<file path="config.mk">
export PLATFORM = asap7
export DESIGN_NAME = hc194_seq
export DESIGN_NICKNAME = d
export VERILOG_FILES = /design/src/rtl/hc194_seq_pkg.sv /design/src/rtl/hc194_seq_cnt.sv /design/src/rtl/hc194_seq.sv
export SDC_FILE = /design/constraint.sdc
export NUM_CORES = 1
export LEC_CHECK = 0
export ABC_AREA = 0
export BUFFER_PORTS_ARGS = -buffer_cell BUFx2_ASAP7_75t_R
export CAP_MARGIN = 20
export CORE_MARGIN = 2
export CORE_UTILIZATION = 50
export CORNER = TC
export CTS_BUF_LIST = BUFx4_ASAP7_75t_R BUFx8_ASAP7_75t_R
export CTS_CLUSTER_SIZE = 16
export DETAILED_ROUTE_END_ITERATION = 12
export PLACE_DENSITY = 0.76
export SLEW_MARGIN = 20
export SYNTH_ARGS = -nofsm -noshare
export SYNTH_HDL_FRONTEND = slang
export SYNTH_SLANG_ARGS = --single-unit
</file>
<file path="constraint.sdc">
# times in ps, capacitances in fF
create_clock -name Clk -period 510 [get_ports Clk]
set_clock_uncertainty 20 [all_clocks]
set_input_delay 102 -clock Clk [delete_from_list [all_inputs] [get_ports Clk]]
set_output_delay 102 -clock Clk [all_outputs]
set_load 3 [all_outputs]
</file>
<file path="src/rtl/hc194_seq_pkg.sv">
// Shared types and constants for the hc194 command sequencer.
// Build option: define HC194_SEQ_ROT_EN to enable the ROT (rotate) command.
package hc194_seq_pkg;

  localparam int unsigned NIB_W  = 4;
  localparam int unsigned MODE_W = 2;

  // Command opcodes as presented on cmd_op
  typedef enum logic [1:0] {
    OP_LOAD = 2'b00,
    OP_SHR  = 2'b01,
    OP_SHL  = 2'b10,
    OP_ROT  = 2'b11
  } op_e;

  // Mode select values driven onto the shift register's S pins
  localparam logic [MODE_W-1:0] MODE_HOLD = 2'b00;
  localparam logic [MODE_W-1:0] MODE_SHR  = 2'b01;
  localparam logic [MODE_W-1:0] MODE_SHL  = 2'b10;
  localparam logic [MODE_W-1:0] MODE_LOAD = 2'b11;

  // Sequencer states
  typedef enum logic [1:0] {
    ST_IDLE = 2'b00,
    ST_LOAD = 2'b01,
    ST_RUN  = 2'b10,
    ST_FIN  = 2'b11
  } state_e;

endpackage

</file>
<file path="src/rtl/hc194_seq_cnt.sv">
// Loadable down counter for the shift run length, with a registered last flag (value==1).
module hc194_seq_cnt #(
  parameter int unsigned CNT_W = 4
) (
  input  logic             clk_i,
  input  logic             rst_n_i,
  input  logic             load_i,
  input  logic             dec_i,
  input  logic [CNT_W-1:0] val_i,
  output logic             last_o
);

  logic [CNT_W-1:0] cnt_q;
  logic [CNT_W-1:0] cnt_d;

  // Next count: load wins over decrement; never wraps below zero
  always_comb begin
    cnt_d = cnt_q;
    if (load_i) begin
      cnt_d = val_i;
    end else if (dec_i && (cnt_q != '0)) begin
      cnt_d = cnt_q - CNT_W'(1);
    end
  end

  // Count register and last flag kept in step with it
  always_ff @(posedge clk_i or negedge rst_n_i) begin
    if (!rst_n_i) begin
      cnt_q  <= '0;
      last_o <= 1'b0;
    end else begin
      cnt_q  <= cnt_d;
      last_o <= (cnt_d == CNT_W'(1));
    end
  end

endmodule

</file>
<file path="src/rtl/hc194_seq.sv">
// Command sequencer driving mode/data/serial pins of a 4-bit universal shift register.
// Build option: HC194_SEQ_ROT_EN enables ROT; otherwise ROT completes at once with err.
module hc194_seq
  import hc194_seq_pkg::*;
#(
  parameter int unsigned CNT_W = 4
) (
  input  logic              Clk,
  input  logic              MR,
  input  logic              cmd_valid,
  output logic              cmd_ready,
  input  logic [1:0]        cmd_op,
  input  logic [NIB_W-1:0]  cmd_data,
  input  logic [CNT_W-1:0]  cmd_count,
  input  logic              cmd_fill,
  input  logic [NIB_W-1:0]  q_fb,
  output logic [MODE_W-1:0] S,
  output logic [NIB_W-1:0]  D,
  output logic              DSR,
  output logic              DSL,
  output logic              busy,
  output logic              done,
  output logic              err
);

  state_e             state_q, state_d;
  op_e                op_q, op_d;
  logic [NIB_W-1:0]   data_q, data_d;
  logic               fill_q, fill_d;
  logic [MODE_W-1:0]  s_q, s_d;
  logic [NIB_W-1:0]   d_q, d_d;
  logic               dsr_q, dsr_d;
  logic               dsl_q, dsl_d;
  logic               busy_q, busy_d;
  logic               done_q, done_d;
  logic               err_q, err_d;
  logic               ready_q, ready_d;
  logic               accept_c;
  logic               cnt_load_c;
  logic               cnt_dec_c;
  logic               cnt_last;
  logic               unused_q_fb;

  assign accept_c    = cmd_valid & ready_q;
  assign unused_q_fb = ^q_fb;

  // Run-length counter
  hc194_seq_cnt #(.CNT_W(CNT_W)) u_cnt (
    .clk_i   (Clk),
    .rst_n_i (MR),
    .load_i  (cnt_load_c),
    .dec_i   (cnt_dec_c),
    .val_i   (cmd_count),
    .last_o  (cnt_last)
  );

  // Next state, latched command fields and next registered outputs
  always_comb begin
    state_d    = state_q;
    op_d       = op_q;
    data_d     = data_q;
    fill_d     = fill_q;
    cnt_load_c = 1'b0;
    cnt_dec_c  = 1'b0;
    done_d     = 1'b0;
    err_d      = 1'b0;
    s_d        = MODE_HOLD;
    d_d        = '0;
    dsr_d      = 1'b0;
    dsl_d      = 1'b0;

    unique case (state_q)
      ST_IDLE, ST_FIN: begin
        if (accept_c) begin
          op_d       = op_e'(cmd_op);
          data_d     = cmd_data;
          fill_d     = cmd_fill;
          cnt_load_c = 1'b1;
          if (op_e'(cmd_op) == OP_LOAD) begin
            state_d = ST_LOAD;
`ifndef HC194_SEQ_ROT_EN
          end else if (op_e'(cmd_op) == OP_ROT) begin
            // Rotate not built: finish immediately and flag it
            state_d = ST_FIN;
            err_d   = 1'b1;
`endif
          end else if (cmd_count == '0) begin
            state_d = ST_FIN;
            done_d  = 1'b1;
          end else begin
            state_d = ST_RUN;
          end
        end else begin
          state_d = ST_IDLE;
        end
      end
      ST_LOAD: begin
        state_d = ST_FIN;
        done_d  = 1'b1;
      end
      ST_RUN: begin
        cnt_dec_c = 1'b1;
        if (cnt_last) begin
          state_d = ST_FIN;
          done_d  = 1'b1;
        end
      end
      default: state_d = ST_IDLE;
    endcase

    busy_d  = (state_d == ST_LOAD) || (state_d == ST_RUN);
    ready_d = (state_d == ST_IDLE) || (state_d == ST_FIN);

    // Pin values for the cycle following this edge
    if (state_d == ST_LOAD) begin
      s_d = MODE_LOAD;
      d_d = data_d;
    end else if (state_d == ST_RUN) begin
      unique case (op_d)
        OP_SHR: begin
          s_d   = MODE_SHR;
          dsr_d = fill_d;
        end
        OP_SHL: begin
          s_d   = MODE_SHL;
          dsl_d = fill_d;
        end
`ifdef HC194_SEQ_ROT_EN
        OP_ROT:  s_d = MODE_SHR;
`endif
        default: s_d = MODE_HOLD;
      endcase
    end
  end

  // State and output registers
  always_ff @(posedge Clk or negedge MR) begin
    if (!MR) begin
      state_q <= ST_IDLE;
      op_q    <= OP_LOAD;
      data_q  <= '0;
      fill_q  <= 1'b0;
      s_q     <= MODE_HOLD;
      d_q     <= '0;
      dsr_q   <= 1'b0;
      dsl_q   <= 1'b0;
      busy_q  <= 1'b0;
      done_q  <= 1'b0;
      err_q   <= 1'b0;
      ready_q <= 1'b0;
    end else begin
      state_q <= state_d;
      op_q    <= op_d;
      data_q  <= data_d;
      fill_q  <= fill_d;
      s_q     <= s_d;
      d_q     <= d_d;
      dsr_q   <= dsr_d;
      dsl_q   <= dsl_d;
      busy_q  <= busy_d;
      done_q  <= done_d;
      err_q   <= err_d;
      ready_q <= ready_d;
    end
  end

  assign cmd_ready = ready_q;
  assign S         = s_q;
  assign D         = d_q;
  assign DSL       = dsl_q;
  assign busy      = busy_q;
  assign done      = done_q;
  assign err       = err_q;

`ifdef HC194_SEQ_ROT_EN
  // Rotate feeds the register's top bit straight back into its serial-right input
  assign DSR = ((state_q == ST_RUN) && (op_q == OP_ROT)) ? q_fb[NIB_W-1] : dsr_q;
`else
  assign DSR = dsr_q;
`endif

endmodule

</file>
Word level (Yosys, flattened, before mapping)
Index checks and enable logic that the tools add are counted.

cells by class
  $add $sub $neg = 1
  equal/unequal tests = 10
  multiplexer cells = 37
  bitwise logic cells = 1
  reductions and logical operators = 9

operator list
  cell                 number
  $mux 1               22
  $mux 4               5
  $mux 2               7
  $eq 2x2->1 const B   6
  $eq 2x1->1 const B   3
  $logic_not 2->1      3
  $pmux 2 s3           1
  $eq 4x1->1 const B   1
  $logic_not 4->1      1
  $pmux 2 s2           1
  $reduce_bool 4->1    1
  $sub 4x1->4 const B  1
  $pmux 1 s3           1
  $logic_or 1x1->1     2
  $reduce_or 2->1      1
  $and 1x1->1          1
  $logic_and 1x1->1    1

storage, ports and cells
  register bits after elaboration = 26
  bits of input ports = 18

Depth between registers and ports, before layout
Gate-level depths: netlist (run 1).

  word-level depth = 9
  gate-level depth with buffers = 7
  gate-level depth less buffers = 5

Hierarchy
A second synthesis (run 1) with hierarchy kept.

second synthesis, totals
  cell total of the unflattened synthesis = 129
  area total of the unflattened synthesis = 19.843 µm²

modules (own cells, without submodules)
  module         instances  cells each  area each (µm²)  sequential area each (µm²)
  hc194_seq      1          97          15.134           7.961
  hc194_seq_cnt  1          32          4.709            1.895

Worst setup path after synthesis (run 1)
OpenSTA, ideal clock, no wires.

  kind = register -> register
  start point = register state_q[1]
  end point = register busy_q, in the netlist busy
  library setup time = 18.7 ps
  data arrival time = 258.1 ps
  required time = 471.3 ps
  path slack = 213.2 ps
  cell stages (with the launch flop) = 7
  path buffers = 1
  cells stage by stage = DFFASRHQNx1 XOR2x2 OR3x1 BUFx6f OA211x2 NOR2x2 OR2x2

between the ends
  longest elaborated chain between the ends = 5
  elaborated cells between the ends (all ways) = 10

ends and longest elaborated chain
  element                                               line              source
  start: declaration                                    hc194_seq.sv:26   state_e state_q, state_d;
  start signal: assignment                              hc194_seq.sv:152  state_q <= state_d;
  $eq 2x2->1 / $logic_not 2->1 (equally long branches)  hc194_seq.sv:72   unique case (state_q)
  $reduce_or 2->1                                       hc194_seq.sv:72
  $pmux 2 s3 (*)                                        hc194_seq.sv:72
  $eq 2x1->1 / $eq 2x2->1 (equally long branches)       hc194_seq.sv:111  busy_d = (state_d == ST_LOAD) || (state_d == ST_RUN);
  $logic_or 1x1->1 (*)                                  hc194_seq.sv:111
  named net busy_d                                      hc194_seq.sv:34   logic busy_q, busy_d;
  end signal: assignment                                hc194_seq.sv:160  busy_q <= busy_d;
  end: declaration                                      hc194_seq.sv:34

Mark *: on every way through the listed nets, which the timed path passes. The rest lies on a longest branch.

Worst setup path in the final report (run 1)
  start point = register state_q[1]
  end point = register dsr_q, in the netlist DSR

between the ends
  longest elaborated chain between the ends = 7
  elaborated cells between the ends (all ways) = 15

ends and longest elaborated chain
  element                                               line              source
  $eq 2x2->1 / $logic_not 2->1 (equally long branches)  hc194_seq.sv:72
  $reduce_or 2->1                                       hc194_seq.sv:72
  $mux 2                                                hc194_seq.sv:72
  $eq 2x1->1                                            hc194_seq.sv:119  unique case (op_d)
  $mux 1                                                hc194_seq.sv:119
  $mux 1                                                hc194_seq.sv:118  end else if (state_d == ST_RUN) begin
  $mux 1 (*)                                            hc194_seq.sv:115  if (state_d == ST_LOAD) begin
  named net dsr_d                                       hc194_seq.sv:32   logic dsr_q, dsr_d;
  end signal: assignment                                hc194_seq.sv:158  dsr_q <= dsr_d;
  end: declaration                                      hc194_seq.sv:32

Marked as above.

==> run summary, run 1 <==
die width - 10.0 um
DIE AREA - 101 um^2
Final Hold Vio Count - 0
max cap viols - 0
P_leak - 13.8 nW
DP Wirelength - 248 um
status - finished clean
Critical Path RT - 529 ps
Slew Limit Fails - 0
Netlist cell types - 24
CTS Buf Count - 3
H-tree depth reported by CTS - 1
Setup TNS - 0 ps
core area - 33.7 um^2
post-layout min period - 366 ps
DRT antenna net count - 0
PortBufs - 25
Yosys reg bits - 26
setup bufs post-CTS - 0
Mapped Avg Cell Area - 0.145 um^2
vias per inst - 5.45
DRC - 0
worst slack at placement - 143 ps
Final Cycle Share - 71.7%
vias in the first global route - 1,133
Cell Pwr Density - 12,000 nW/um^2
WS Path Type - reg -> reg
All-Layer GR Usage - 3.98%
largest net degree at the start of global routing - 27
gpl congestion - 0.493
commonest cells after routing, fill and taps aside - INVx1 (29), DFFASRHQNx1 (26), TIEHIx1 (26), BUFx2 (25), NAND2x1 (10)
# diodes - 0
Final setup viols - 0
Worst R2R Setup Slack - 144 ps
Crit. End Element - flop
post-DR wirelength/cell - 1.43 um
arrival time of the worst setup path - 385 ps
drt total wl - 311 um
clock transition at the registers of the reported paths - 26 ps
Starting Density - 54.1%
# clock sinks - 26
part of the Yosys area used for sequential elements - 54.1%
Clk Latency, worst-skew pair - 53 ps
Post-CTS Hold Fix Bufs - 0
GRT overflow - 0
Slew headroom - 54.1%
Root Buffer - BUFx4
Hold Crit Class - in -> async
most common cell after layout, fill and taps aside - INVx1
post-CTS resize count - 0
area grow syn2layout - 22.4%
DIE HEIGHT - 10.0 um
RSZ-0062 raised after global routing - false
DRT iter0 DRCs - 25
Peak supply drop - 3.08 mV
synthesized area - 18.2 um^2
DRT Pass-1 Iters - 2
Worst Path Max Fanout - 19
slack of the critical path - 144 ps
I/O pin count - 30
Fmax achieved - 2730 MHz
# rows - 21
Clock Tree Buf Depth - 2
Startpoint Class - flop
global-route wire length before repair - 524 um
CTS tree - built
Slew @ Worst Pin - 147 ps
nets - 196
synthesized netlist cell count - 126
layout cell share with drive strength beyond 1 - 33.0%
Ys Warns - 1
Vias - 1,189
[flip-flops by register name, indices dropped and copies added (netlist names)]
register,cells
D,4
data_q,4
u_cnt.cnt_q,4
S,2
op_q,2
state_q,2
DSL,1
DSR,1
busy,1
cmd_ready,1
done,1
err,1
fill_q,1
u_cnt.last_o,1
[cells in the mapped netlist, drive strengths merged]
cell type  number  share of area, %
INV            29               7.0
DFFASRHQN      26                54
NAND2          10               4.8
AND2            9               4.6
AND3            8               3.8
OA21            8               4.5
AO21            6               3.0
OR3             5               2.4
OA211           4               2.6
BUF             3               2.0
OR2             3               1.4
OR4             3               1.7
AND4            2               1.1
NOR2            2               1.3
OR5             2               1.3
XOR2            2               1.8
AOI21           1              0.64
NOR3            1              0.88
TIEHI           1              0.24
XNOR2           1              0.88
[worst paths after layout]
path,from,end,cells past startpoint
min in group Clk,data_q[3],data_q[3],2
setup / recovery,state_q[1],DSR,5
hold reg to reg,data_q[3],data_q[3],2
max in group asynchronous,MR,u_cnt.cnt_q[1],1
hold / removal,MR,S[1],1
setup reg to reg,state_q[1],DSR,5
[power by group]
group          total (mW)  internal [mW]  leakage [nW]  switching, mW
Clock              0.0278         0.0108         0.358         0.0170
Sequential          0.107         0.0898          4.32         0.0172
Combinational       0.133         0.0686          9.14         0.0645
Total               0.268          0.169          13.8         0.0987
[per-layer routing]
metal | up-vias | routed length, um | global-route usage [%]
M7 | - | 0 | 0
M6 | 0 | 0 | 0
M1 | 472 | - | -
M5 | 0 | 7 | 1.12
M4 | 11 | 42 | 1.98
M2 | 620 | 113 | 8.89
M3 | 86 | 147 | 7.49
[through the flow]
step                      cell area [um^2]  std cells  hold WS, ps  utilization, %  total power [mW]
after floorplan                       19.3        151         45.5               -             0.223
after global placement                22.0        215         47.1            65.3             0.239
after detailed placement              22.0        215         47.6            65.3             0.243
after CTS                             22.3        218         43.1            66.2             0.269
after global routing                  22.3        218         44.2            66.2             0.279
final                                 22.3        218         40.3            66.2             0.268
[worst max-delay path, cell delays in order, from the launching register on]
cell,delay (ps)
DFFASRHQNx1,86
XOR2x2,50
OR3x1,77
OA211x2,62
AND3x1,32
AND2x2,21
[logic make-up after synthesis]
kind of cell / share of synthesized area (%)
and+or+nand+nor: 23.4
buffers and inverters: 8.96
DFF: 54.1
AOI/OAI and AO/OA: 10.7
xor gates and xnor gates: 2.64
other: 0.240
[area by class of cell]
cell class	count	area [um^2]
clock buffers	3	0.306
fillers	197	11.4
inverters	29	1.27
multi-input cells	67	6.69
flip-flops and latches	26	9.86
well taps	42	1.22
tie cells	26	1.14
repair buffers	25	1.82
(Power assumes the default switching activity.)
==> inputs of run 2 (changes only) <==
Settings changed: ABC_AREA 0 to 1, PLACE_DENSITY 0.76 to 0.78.
Clock period 510 ps to 331 ps, I/O delays scaled along.
==> run 2 against run 1 <==
  * Worst hold slack lost 35 ps
  * Register-to-register slack lost 110 ps
  * Setup slack lost 110 ps
  * First-iteration DRC count shrank 32%
  * Cell count grew 7.8%
  * Die area grew 5.1%
  * Via count grew 5.5%
  * Fmax grew 25%
  * Sequential cell count is the same
  * Sequential power grew 48%
  * Highest routed layer unchanged
  * Power grew 75%
  * Clock-buffer cell count is the same
==> run summary, run 2 <==
CTS Buf Count - 3 (unchanged)
post-synth top area share - 49.8% (was 54.1%)
DIE HEIGHT - 10.3 um (was 10.0 um)
DRT Pass-1 Iters - 2 (unchanged)
Slew @ Worst Pin - 111 ps (was 147 ps)
wl on M2 - 116 um (was 113 um)
PortBufs - 25 (unchanged)
Slew headroom - 65.4% (was 54.1%)
main flop type after synthesis - DFFASRHQNx1 (unchanged)
Starting Density - 53.7% (was 54.1%)
drt total wl - 343 um (was 311 um)
max cap viols - 0 (unchanged)
Vias - 1,254 (was 1,189)
Cell Pwr Density - 19,400 nW/um^2 (was 12,000 nW/um^2)
fin util - 65.7% (was 66.2%)
Mapped Avg Cell Area - 0.143 um^2 (was 0.145 um^2)
WS Path Type - reg -> reg (unchanged)
synthesized area - 19.8 um^2 (was 18.2 um^2)
Startpoint Class - flop (unchanged)
arrival time of the worst setup path - 312 ps (was 385 ps)
DP Wirelength - 281 um (was 248 um)
worst slack at placement - 38.4 ps (was 143 ps)
layout cell share with drive strength beyond 1 - 26.7% (was 33.0%)
DRC - 0 (unchanged)
Clock Tree Buf Depth - 2 (unchanged)
# rows - 22 (was 21)
global-route wire length before repair - 576 um (was 524 um)
P_leak - 14.7 nW (was 13.8 nW)
clock transition at the registers of the reported paths - 27 ps (was 26 ps)
I/O pin count - 30 (unchanged)
setup bufs post-CTS - 0 (unchanged)
post-synth top area cell - DFFASRHQNx1 (unchanged)
Critical Path Max Stage Delay - 83 ps (was 86 ps)
M4 wire length - 27 um (was 42 um)
nets - 210 (was 196)
DRT antenna net count - 0 (unchanged)
post-layout min period - 293 ps (was 366 ps)
Crit. End Element - flop (unchanged)
post-CTS resize count - 0 (unchanged)
top cells by count, synth - DFFASRHQNx1 (26), INVx1 (25), NAND2x1 (22) (was INVx1 (29), DFFASRHQNx1 (26), NAND2x1 (10))
Worst Path Max Fanout - 6 (was 19)
Slew Limit Fails - 0 (unchanged)
die width - 10.3 um (was 10.0 um)
Yosys reg bits - 26 (unchanged)
Final setup viols - 0 (unchanged)
H-tree depth reported by CTS - 1 (unchanged)
ranking of synthesized cells by area - DFFASRHQNx1 (50%), NAND2x1 (9.7%), NOR2x1 (6.2%), INVx1 (5.5%), OAI21x1 (4.1%) (was DFFASRHQNx1 (54%), INVx1 (7.0%), NAND2x1 (4.8%), OA21x2 (4.5%), AND2x2 (3.8%))
DR WL M3 - 179 um (was 147 um)
Peak supply drop - 5.15 mV (was 3.08 mV)
Crit path buffers/inverters - 2 (was 0)
Hold Crit Class - in -> async (unchanged)
slowest CP cell - DFFASRHQNx1 (unchanged)
vias per inst - 5.34 (was 5.45)
Final Hold Vio Count - 0 (unchanged)
commonest cells after routing, fill and taps aside - DFFASRHQNx1 (26), TIEHIx1 (26), INVx1 (25), BUFx2 (25), NAND2x1 (22) (was INVx1 (29), DFFASRHQNx1 (26), TIEHIx1 (26), BUFx2 (25), NAND2x1 (10))
Ys Warns - 1 (unchanged)
Netlist cell types - 23 (was 24)
status - finished clean (unchanged)
area grow syn2layout - 22.5% (was 22.4%)
slack of the critical path - 37.9 ps (was 144 ps)
Critical Path RT - 350 ps (was 529 ps)
Clk Latency, worst-skew pair - 54 ps (was 53 ps)
Final Cycle Share - 88.6% (was 71.7%)
# clock sinks - 26 (unchanged)
Setup TNS - 0 ps (unchanged)
delay-heaviest family, CP - flip-flops (was simple AND/OR/NAND/NOR gates)
DIE AREA - 106 um^2 (was 101 um^2)
Post-Layout Cell Count - 235 (was 218)
core area - 36.9 um^2 (was 33.7 um^2)
gpl congestion - 0.514 (was 0.493)
post-DR wirelength/cell - 1.46 um (was 1.43 um)
GRT overflow - 0 (unchanged)
CTS tree - built (unchanged)
vias in the first global route - 1,267 (was 1,133)
ys async rst share - 100% (unchanged)
# diodes - 0 (unchanged)
Root Buffer - BUFx4 (unchanged)
DRT iter0 DRCs - 17 (was 25)
part of the Yosys area used for sequential elements - 49.8% (was 54.1%)
dpl cells - 231 (was 215)
synthesized netlist cell count - 138 (was 126)
All-Layer GR Usage - 4.17% (was 3.98%)
RSZ-0062 raised after global routing - false (unchanged)
Fmax achieved - 3410 MHz (was 2730 MHz)
largest net degree at the start of global routing - 27 (unchanged)
critical path, cell by cell - XOR2x2 > NOR2x2 > AOI21x1 > NOR2x2 > INVx4 > NAND2x2 > INVx4 (was XOR2x2 > OR3x1 > OA211x2 > AND3x1 > AND2x2)
Post-CTS Hold Fix Bufs - 0 (unchanged)
most frequent cell after synthesis - DFFASRHQNx1 (was INVx1)
## run 2: changes by cell type in the layout (fill, tap and decap cells not counted), moves of 5 or more
cell and change:
AND3x1 -5, NAND2x1 +12, NOR2x1 +13, OA21x2 -7
OAI21x1 +7
## run 2: final cells by class
| class | instances | area (um^2) |
|---|---|---|
| Clock buffer | 3 | 0.306 |
| Clock inverter | 1 | 0.0729 |
| Fill cell | 205 | 12.6 |
| Inverter | 28 | 1.37 |
| Multi-Input combinational cell | 80 | 8.16 |
| Sequential cell | 26 | 9.86 |
| Tap cell | 44 | 1.28 |
| Tie cell | 26 | 1.14 |
| Timing Repair Buffer | 27 | 2.06 |
## run 2: cell families after synthesis
family / synth area share, %
buf+inv: 8.76
flops: 49.8
other cells: 0.221
simple gates: 28.1
compound gates: 10.7
xor+xnor: 2.43
## run 2: power breakdown
group          internal [mW]  leakage (nW)  switching, mW
Sequential             0.135          4.20         0.0221
Clock                 0.0178         0.435         0.0279
Combinational          0.101          10.1          0.165
Total                  0.254          14.7          0.215
## run 2: per-stage QoR
stage / area [um^2] / hold slack [ps] / power [mW]
after floorplan: 20.9 / 25.0 / 0.389
after global placement: 23.9 / 51.8 / 0.421
after detailed placement: 23.9 / 52.7 / 0.427
after CTS: 24.2 / 6.79 / 0.472
after global routing: 24.2 / 6.20 / 0.489
final: 24.2 / 5.54 / 0.469
## run 2: layer usage
layer,up-vias,global-route usage [%],share of wire (%)
M1,491,-,-
M2,688,7.60,34
M3,54,8.83,52
M4,21,1.97,7.9
M5,0,1.91,5.8
M6,0,0,0
M7,-,0,0
## run 2: worst register-to-register path: cells and delay by family (launching register included)
family	cells	stage delay [ps]
DFF	1	83
AOI/OAI and AO/OA	1	31
xor gates and xnor gates	1	55
and+or+nand+nor	3	64
buffers and inverters	2	25
## run 2: final timing paths
check | to | slack (ps) | startpoint | depth (start not counted)
worst max-delay path | cmd_ready | 38 | state_q[1] | 7
worst min-delay path | cmd_ready | 6 | MR | 1
worst max register to register | cmd_ready | 38 | state_q[1] | 7
worst min register to register | done | 49 | u_cnt.last_o | 2
max in group asynchronous | data_q[1] | 261 | MR | 1
min in group Clk | data_q[0] | 10 | cmd_data[0] | 2
==> inputs of run 3 (changes only) <==
Settings changed: ABC_AREA 1 to unset, PLACE_DENSITY 0.78 to 0.79.
==> run 3 against run 2 <==
  * Cell area decreased by 6.6%
  * Critical path depth decreased by 1
  * Clock power increased by 16%
  * Cell count decreased by 6.0%
  * Via count decreased by 0.32%
  * Setup slack got worse by 21 ps
  * Critical path type unchanged
  * Largest cell class unchanged
  * Largest power group unchanged
==> run summary, run 3 (synthesis results as in run 1) <==
hold slack - 5.16 ps (was 5.54 ps)
vias in the first global route - 1,228 (was 1,267)
WS Path Type - reg -> reg (unchanged)
Cell Pwr Density - 18,900 nW/um^2 (was 19,400 nW/um^2)
Slew Limit Fails - 0 (unchanged)
DIE HEIGHT - 10.0 um (was 10.3 um)
critical path, cell by cell - XOR2x2 > OR3x1 > BUFx3 > OR3x1 > NAND2x1 > AO21x2 (was XOR2x2 > NOR2x2 > AOI21x1 > NOR2x2 > INVx4 > NAND2x2 > INVx4)
Critical Path RT - 349 ps (was 350 ps)
most common cell after layout, fill and taps aside - INVx1
Slew headroom - 65.5% (was 65.4%)
die width - 10.0 um (was 10.3 um)
post-CTS resize count - 0 (unchanged)
post-layout min period - 314 ps (was 293 ps)
CTS Buf Count - 3 (unchanged)
Design Area, Final - 22.7 um^2 (was 24.2 um^2)
gpl congestion - 0.505 (was 0.514)
DRT Pass-1 Iters - 2 (unchanged)
DIE AREA - 101 um^2 (was 106 um^2)
Clk Latency, worst-skew pair - 54 ps (about the same)
Slew @ Worst Pin - 110 ps (was 111 ps)
commonest cells after routing, fill and taps aside - INVx1 (29), DFFASRHQNx1 (26), TIEHIx1 (26), BUFx2 (25), NAND2x1 (10) (was DFFASRHQNx1 (26), TIEHIx1 (26), INVx1 (25), BUFx2 (25), NAND2x1 (22))
setup bufs post-CTS - 0 (unchanged)
PortBufs - 25 (unchanged)
slowest CP cell - DFFASRHQNx1 (unchanged)
clock transition at the registers of the reported paths - 26 ps (was 27 ps)
Worst Path Max Fanout - 14 (was 6)
Final Cycle Share - 94.8% (was 88.6%)
Root Buffer - BUFx4 (unchanged)
DRT iter0 DRCs - 57 (was 17)
drt total wl - 325 um (was 343 um)
Setup TNS - 0 ps (unchanged)
Final Hold Vio Count - 0 (unchanged)
arrival time of the worst setup path - 332 ps (was 312 ps)
H-tree depth reported by CTS - 1 (unchanged)
RSZ-0062 raised after global routing - false (unchanged)
DRC - 0 (unchanged)
core area - 33.7 um^2 (was 36.9 um^2)
I/O pin count - 30 (unchanged)
# rows - 21 (was 22)
Peak supply drop - 5.14 mV (was 5.15 mV)
Critical Path Max Stage Delay - 78 ps (was 83 ps)
Vias - 1,250 (was 1,254)
Final setup viols - 0 (unchanged)
max cap viols - 0 (unchanged)
global-route wire length before repair - 567 um (was 576 um)
largest net degree at the start of global routing - 27 (unchanged)
vias per inst - 5.66 (was 5.34)
area grow syn2layout - 24.3% (was 22.5%)
Crit. End Element - flop (unchanged)
most used cell, CP - OR3x1
# diodes - 0 (unchanged)
nets - 198 (was 210)
DRT antenna net count - 0 (unchanged)
status - finished clean (unchanged)
dpl cells - 217 (was 231)
placed cell areas - 22.2 um^2 (was 23.9 um^2)
Hold Crit Class - in -> async (unchanged)
post-DR wirelength/cell - 1.47 um (was 1.46 um)
Clock Tree Buf Depth - 2 (unchanged)
total power - 0.429 mW (was 0.469 mW)
# clock sinks - 26 (unchanged)
layout cell share with drive strength beyond 1 - 34.1% (was 26.7%)
P_leak - 14.4 nW (was 14.7 nW)
Fmax achieved - 3190 MHz (was 3410 MHz)
CTS tree - built (unchanged)
GRT overflow - 0 (unchanged)
Post-CTS Hold Fix Bufs - 0 (unchanged)
Post-Layout Cell Count - 221 (was 235)
All-Layer GR Usage - 4.26% (was 4.17%)
DP Wirelength - 259 um (was 281 um)
Starting Density - 54.1% (was 53.7%)
Startpoint Class - flop (unchanged)
[run 3: worst max-delay path, delay by kind of cell (launching register included)]
kind,cells,cell delay (ps)
AO/OA/AOI/OAI,1,22
XOR/XNOR,1,40
flip-flops,1,78
AND/OR/NAND/NOR,3,96
buffers and inverters,1,40
[run 3: stage by stage]
step	setup slack (ps)	utilization, %
4_1_cts	17.0	67.3
6_report	17.1	67.3
3_5_place_dp	22.3	65.8
3_3_place_gp	26.9	65.8
5_1_grt	7.70	67.3
2_1_floorplan	34.2	-
[run 3: layout make-up]
class                   count  area, um^2
multi-input cells          67        6.69
tie cells                  26        1.14
fillers                   199        11.0
flip-flops and latches     26        9.86
repair buffers             27        2.00
clock buffers               4       0.481
inverters                  29        1.27
well taps                  42        1.22
[run 3: path summary, 6_finish.rpt]
check | startpoint | end | slack [ps] | depth (start not counted)
worst max-delay path | state_q[0] | S[1] | 17 | 6
worst min register to register | data_q[3] | data_q[3] | 46 | 2
min in group Clk | cmd_count[0] | u_cnt.cnt_q[0] | 12 | 3
worst min-delay path | MR | data_q[0] | 5 | 1
max in group asynchronous | MR | u_cnt.cnt_q[1] | 260 | 1
worst max register to register | state_q[0] | S[1] | 17 | 6
[run 3: metal layers]
layer	global-route usage [%]	up-vias	wire length (um)
M6	0	0	0
M3	8.17	65	156
M4	2.59	17	35
M7	0	-	0
M5	1.67	0	17
M2	8.50	691	116
M1	-	477	-
[run 3: power breakdown]
group          internal [mW]  total [mW]  switching, mW
clock network         0.0266      0.0532         0.0266
logic                  0.109       0.212          0.104
registers              0.138       0.163         0.0248
